$ cat config.mk
export PLATFORM = ihp-sg13g2
export DESIGN_NAME = motor_cmd_scheduler_flat
export DESIGN_NICKNAME = d
export VERILOG_FILES = /design/src/rtl/motor_cmd_scheduler_if.sv /design/src/rtl/motor_cmd_scheduler.sv /design/src/flat_wrapper.sv
export SDC_FILE = /design/constraint.sdc
export NUM_CORES = 1
export LEC_CHECK = 0
export ABC_AREA = 1
export BUFFER_PORTS_ARGS = -buffer_cell sg13g2_buf_4
export CAP_MARGIN = 5
export CELL_PAD_IN_SITES_DETAIL_PLACEMENT = 2
export CELL_PAD_IN_SITES_GLOBAL_PLACEMENT = 2
export CORE_MARGIN = 22
export CORE_UTILIZATION = 32
export CTS_CLUSTER_SIZE = 5
export DETAILED_ROUTE_END_ITERATION = 16
export PLACE_DENSITY = 0.74
export SLEW_MARGIN = 10
export SYNTH_ARGS = -nofsm -noshare
export SYNTH_HDL_FRONTEND = slang
export SYNTH_SLANG_ARGS = --single-unit
$ cat constraint.sdc
create_clock -name clk -period 0.8 [get_ports clk]
set_input_delay 0.12 -clock clk [delete_from_list [all_inputs] [get_ports clk]]
set_output_delay 0.12 -clock clk [all_outputs]
set_load 0.02 [all_outputs]
$ cat src/rtl/motor_cmd_scheduler_if.sv
// Byte-stream handshake between the xbee receiver and motor_cmd_scheduler.
// A transfer occurs on a rising edge where rx_valid & rx_ready.
interface motor_cmd_scheduler_if;
  logic [7:0] rx_data;
  logic       rx_valid;
  logic       rx_ready;

  modport master (output rx_data, output rx_valid, input rx_ready);
  modport slave  (input rx_data, input rx_valid, output rx_ready);
endinterface

$ cat src/rtl/motor_cmd_scheduler.sv
// motor_cmd_scheduler: decodes two-byte frames (header, value) from the xbee
// receiver into registered duty cycles for the rear motor, front motor and
// steering servo.
// Optional feature: define MOTOR_CMD_WATCHDOG_EN to enable the link-loss
// watchdog that forces failsafe duties after WDOG_CYCLES without a frame.
module motor_cmd_scheduler #(
  parameter logic [31:0] WDOG_CYCLES  = 32'd50_000_000,
  parameter logic [7:0]  SERVO_CENTER = 8'd128
) (
  input  logic                        clk,
  input  logic                        rst,
  motor_cmd_scheduler_if.slave        rx,
  output logic [7:0]                  rear_motor,
  output logic [7:0]                  front_motor,
  output logic [7:0]                  servo,
  output logic                        cmd_err,
  output logic                        wdog_trip
);

  typedef enum logic [1:0] {IDLE, GOT_HDR, APPLY} state_t;

  state_t     state_q, state_d;
  logic       xfer;
  logic       hdr_ok;
  logic       apply;
  logic [1:0] tgt_q;
  logic [7:0] val_q;

  assign xfer   = rx.rx_valid & rx.rx_ready;
  assign hdr_ok = (rx.rx_data[7:4] == 4'hA);
  assign apply  = (state_q == APPLY);

  // Next-state and handshake decode
  always_comb begin
    state_d     = state_q;
    rx.rx_ready = 1'b1;
    case (state_q)
      IDLE:    if (xfer && hdr_ok) state_d = GOT_HDR;
      GOT_HDR: if (xfer) state_d = APPLY;
      APPLY: begin
        rx.rx_ready = 1'b0;
        state_d     = IDLE;
      end
      default: state_d = IDLE;
    endcase
  end

  // State register
  always_ff @(posedge clk) begin
    if (rst) state_q <= IDLE;
    else     state_q <= state_d;
  end

  // Latch header target and value byte as the frame arrives
  always_ff @(posedge clk) begin
    if (rst) begin
      tgt_q <= '0;
      val_q <= '0;
    end else begin
      if (state_q == IDLE && xfer && hdr_ok) tgt_q <= rx.rx_data[1:0];
      if (state_q == GOT_HDR && xfer)        val_q <= rx.rx_data;
    end
  end

  // One-cycle error pulse for a rejected header byte
  always_ff @(posedge clk) begin
    if (rst) cmd_err <= 1'b0;
    else     cmd_err <= (state_q == IDLE) && xfer && !hdr_ok;
  end

`ifdef MOTOR_CMD_WATCHDOG_EN
  logic [31:0] wdog_cnt;
  logic        wdog_expire;

  assign wdog_expire = (wdog_cnt == WDOG_CYCLES - 32'd1);

  // Watchdog counter: cleared by applied frames, saturates at expiry
  always_ff @(posedge clk) begin
    if (rst)               wdog_cnt <= '0;
    else if (apply)        wdog_cnt <= '0;
    else if (!wdog_expire) wdog_cnt <= wdog_cnt + 32'd1;
  end

  // Duty registers and failsafe flag; an apply takes priority over expiry.
  // While saturated, expiry is re-asserted every cycle, holding failsafe.
  always_ff @(posedge clk) begin
    if (rst) begin
      rear_motor  <= '0;
      front_motor <= '0;
      servo       <= SERVO_CENTER;
      wdog_trip   <= 1'b0;
    end else if (apply) begin
      wdog_trip <= 1'b0;
      case (tgt_q)
        2'b00: rear_motor  <= val_q;
        2'b01: front_motor <= val_q;
        2'b10: servo       <= val_q;
        default: begin
          rear_motor  <= val_q;
          front_motor <= val_q;
        end
      endcase
    end else if (wdog_expire) begin
      rear_motor  <= '0;
      front_motor <= '0;
      servo       <= SERVO_CENTER;
      wdog_trip   <= 1'b1;
    end
  end
`else
  assign wdog_trip = 1'b0;

  // Duty registers change only on apply or reset
  always_ff @(posedge clk) begin
    if (rst) begin
      rear_motor  <= '0;
      front_motor <= '0;
      servo       <= SERVO_CENTER;
    end else if (apply) begin
      case (tgt_q)
        2'b00: rear_motor  <= val_q;
        2'b01: front_motor <= val_q;
        2'b10: servo       <= val_q;
        default: begin
          rear_motor  <= val_q;
          front_motor <= val_q;
        end
      endcase
    end
  end
`endif

endmodule

$ cat src/flat_wrapper.sv
// flat-port wrapper written by rule: the top's interface ports become plain ports
module motor_cmd_scheduler_flat 
#(
  parameter logic [31:0] WDOG_CYCLES  = 32'd50_000_000,
  parameter logic [7:0]  SERVO_CENTER = 8'd128
)
  (clk, rst, rear_motor, front_motor, servo, cmd_err, wdog_trip, rx_rx_data, rx_rx_valid, rx_rx_ready);
  motor_cmd_scheduler_if rx_i ();
  input  logic clk;
  input  logic rst;
  output logic [7:0] rear_motor;
  output logic [7:0] front_motor;
  output logic [7:0] servo;
  output logic cmd_err;
  output logic wdog_trip;
  input wire logic [$bits(rx_i.rx_data)-1:0] rx_rx_data;
  input wire logic [$bits(rx_i.rx_valid)-1:0] rx_rx_valid;
  output wire logic [$bits(rx_i.rx_ready)-1:0] rx_rx_ready;
  assign rx_i.rx_data = rx_rx_data;
  assign rx_i.rx_valid = rx_rx_valid;
  assign rx_rx_ready = rx_i.rx_ready;
  motor_cmd_scheduler #(.WDOG_CYCLES(WDOG_CYCLES), .SERVO_CENTER(SERVO_CENTER)) u_core (.clk(clk), .rst(rst), .rx(rx_i), .rear_motor(rear_motor), .front_motor(front_motor), .servo(servo), .cmd_err(cmd_err), .wdog_trip(wdog_trip));
endmodule
==> run metrics <==
run status finished, violations left; failing checks negative setup slack; Setup crit start kind flop; crit path max fanout 8; min-delay src rst; CP arrival 940 ps; # DRC 0; Final Hold Fails 0; Metal4 usage 0; Synth Area per Inst 16.36 sq um; Gate Count Post-Synth 187; Post-Layout Cell Count 296; RSZ-0062 raised after global routing true; FILL cells 604; gr ovfl total 0; Synth cell types 20; crit end category flop; delay-heaviest family, CP buffers and inverters; clock skew 9.192 ps; Final period util 1.042; Critical path buffers and inverters 4; worst skew pair latency 230 ps; die width roughly 140 um; Metal4 routed WL 25 um; Ant. Diodes 0; Max Slew Vio Count 0; H-tree depth 3; Final nets 302; DRT Wirelength ~6.8 mm; fin util 0.4703; full die area 0.02010 sq mm; Cells after DPL 269; via count approximately 1400; worst slew pin tran 168.8 ps; FF-to-FF Start u_core.state_q[0]$_SDFFE_PP0P_; WL Metal3 3.072 mm; max-fanout violation count 0; Power Dens Cells 831.4 mW/mm^2; global route hottest layer Metal2; max incr delay on CP ~200 ps; Hold Worst Slack 91.55 ps; TritonCTS clock tree done; Crit-path slowest cell dfrbpq_2; core area 0.009208 sq mm; worst relative slew slack 0.9327; CP Launch Point u_core.state_q[0]$_SDFFE_PP0P_; die height 141.8 um; vias per std cell between 4 and 5; Metal3 usage 0.08209; dpl hpwl 5.266 mm; Root Driver buf_4; Place WS -60.64 ps; Port Buf Inserts 36; Max IR drop VDD 5.512 mV; Area Growth Syn to Fin 41.58%; Final Setup Violations 9; largest net degree at the start of global routing 9; maximum clock path buffer count 2; Crit Path Category flop to flop; Num Clock Sinks 37; Cell Chain, Critical Path inv_2 -> nand2_2 -> buf_1 -> inv_2 -> and2_1 -> buf_8 -> nor2_2 -> nor2_2; P_leak 0.3234 uW; Final Power approximately 3600 uW; YS warnings 1; synthesized flop and latch total 37; # IOs 38; Fmax 1.199 GHz; vias in the first global route ~1700; WL/cell 22.82 um; # Max-Cap Violations 0; min setup slack post-route -33.75 ps; first-pass GRT wire length 10.54 mm; routability congestion estimate between 0.4 and 0.5; CTS Buf Count 9; Syn Std Cell Area 0.003059 sq mm; worst hold path class input port to flop; Post-DRT Antenna Nets 0; DRT Pass-1 Iters 2; Initial Utilization 0.3322; post-route Metal2 wirelength between 3 and 4 mm; share of cells above drive strength 1 0.3277; WP data required 910 ps; share of the synthesized area in the top cell type 0.5925; CTS clock-pin slew for the worst setup and hold paths ~50 ps; number of antenna violations at the first check in global routing 0; Metal2 global-route usage 0.1168; top cells by area, synth dfrbpq_1 (59%), nor2_1 (7.8%), nor2_2 (6.4%); hold_buf cts 0; GRT Util Overall 0.04870; area leader, netlist dfrbpq_1; 1st-iter DRT viols 33; Cell Rows 25; sequential area share after synthesis 0.5925; Tmin final 833.8 ps; Tapcell Cnt 0
## through the flow
step	setup TNS [ps]	area, sq um
2_1_floorplan	-241.3	3335
3_3_place_gp	-214.6	3993
3_5_place_dp	-704.7	3993
4_1_cts	-283.8	4248
5_1_grt	-1469	4331
6_report	-238.2	4331
## power breakdown
part	switching (uW)	total, uW	internal, uW
Clock	471	951	480
Combinational	84.4	140	55.3
Sequential	6.08	2510	2500
## metal layers
layer,share of wire,vias up
Metal5,0,-
Metal4,0.0037,0
Metal3,0.45,4
Metal2,0.54,625
Metal1,-,796
## path summary, 6_finish.rpt
| path | cells past startpoint | to | slack [ps] |
|---|---|---|---|
| worst min-delay path | 3 | u_core.cmd_err$_SDFF_PP0_ | 90 |
| worst max-delay path | 8 | u_core.rear_motor[0]$_SDFFE_PP0P_ | -30 |
| worst min register to register | 2 | u_core.rear_motor[7]$_SDFFE_PP0P_ | 300 |
| worst max register to register | 8 | u_core.rear_motor[0]$_SDFFE_PP0P_ | -30 |
## layout by cell type, fill, tap and decap left out, drive strengths merged
master / netlist / final
buf: 7 / 77
nor2: 51 / 51
tiehi: 1 / 37
dfrbpq: 37 / 37
inv: 21 / 24
o21ai: 17 / 17
nand2: 16 / 16
nand3: 12 / 12
a21oi: 10 / 10
nor3: 8 / 8
and2: 2 / 2
nor2b: 2 / 2
xnor2: 1 / 1
nand2b: 1 / 1
tielo: 1 / 1
## synth_stat cells (all sizes together)
master,number
nand2,16
nor2b,2
tiehi,1
o21ai,17
nor2,51
nand3,12
inv,21
xnor2,1
tielo,1
nand2b,1
nor3,8
and2,2
a21oi,10
buf,7
dfrbpq,37
## registers in the layout, summed over array words and instances, names as in the netlist
signal,flops
u_core.front_motor,8
u_core.rear_motor,8
u_core.tgt_q,2
u_core.state_q,2
u_core.val_q,8
u_core.servo,8
u_core.cmd_err,1
## cells by family after synthesis
logic type,after synthesis,share of synthesized area
other,2,0.004745
xor gates and xnor gates,1,0.004745
AOI/OAI and AO/OA,27,0.08007
and+or+nand+nor,92,0.2556
buffers and inverters,28,0.06228
DFF,37,0.5925
## worst reg2reg max path: stages (launching register included)
cell	delay, ps
dfrbpq_2	200
inv_2	30
nand2_2	70
buf_1	90
inv_2	40
and2_1	100
buf_8	100
nor2_2	40
nor2_2	50
## layout make-up
type / instances / area [sq um] / share of cell area
Inverter: 21 / 134.3 / 0.03100
Clock inverter: 3 / 16.33 / 0.003770
Timing Repair Buffer: 64 / 816.5 / 0.1885
Sequential cell: 37 / 1820 / 0.4202
Clock buffer: 13 / 159.7 / 0.03687
Tie cell: 38 / 275.8 / 0.06368
Multi-Input combinational cell: 120 / 1109 / 0.2560
## timing repair
| action | 4_1_cts | 5_1_grt |
|---|---|---|
| pin swaps | 6 | 10 |
| endpoints found under the hold margin | 0 | 0 |
| resized for setup | 6 | 13 |
| setup buffers | 8 | 3 |
| endpoints found under the setup margin | 26 | 33 |
| gates cloned | 0 | 0 |
No activity file was read; power rests on OpenSTA's default activity.
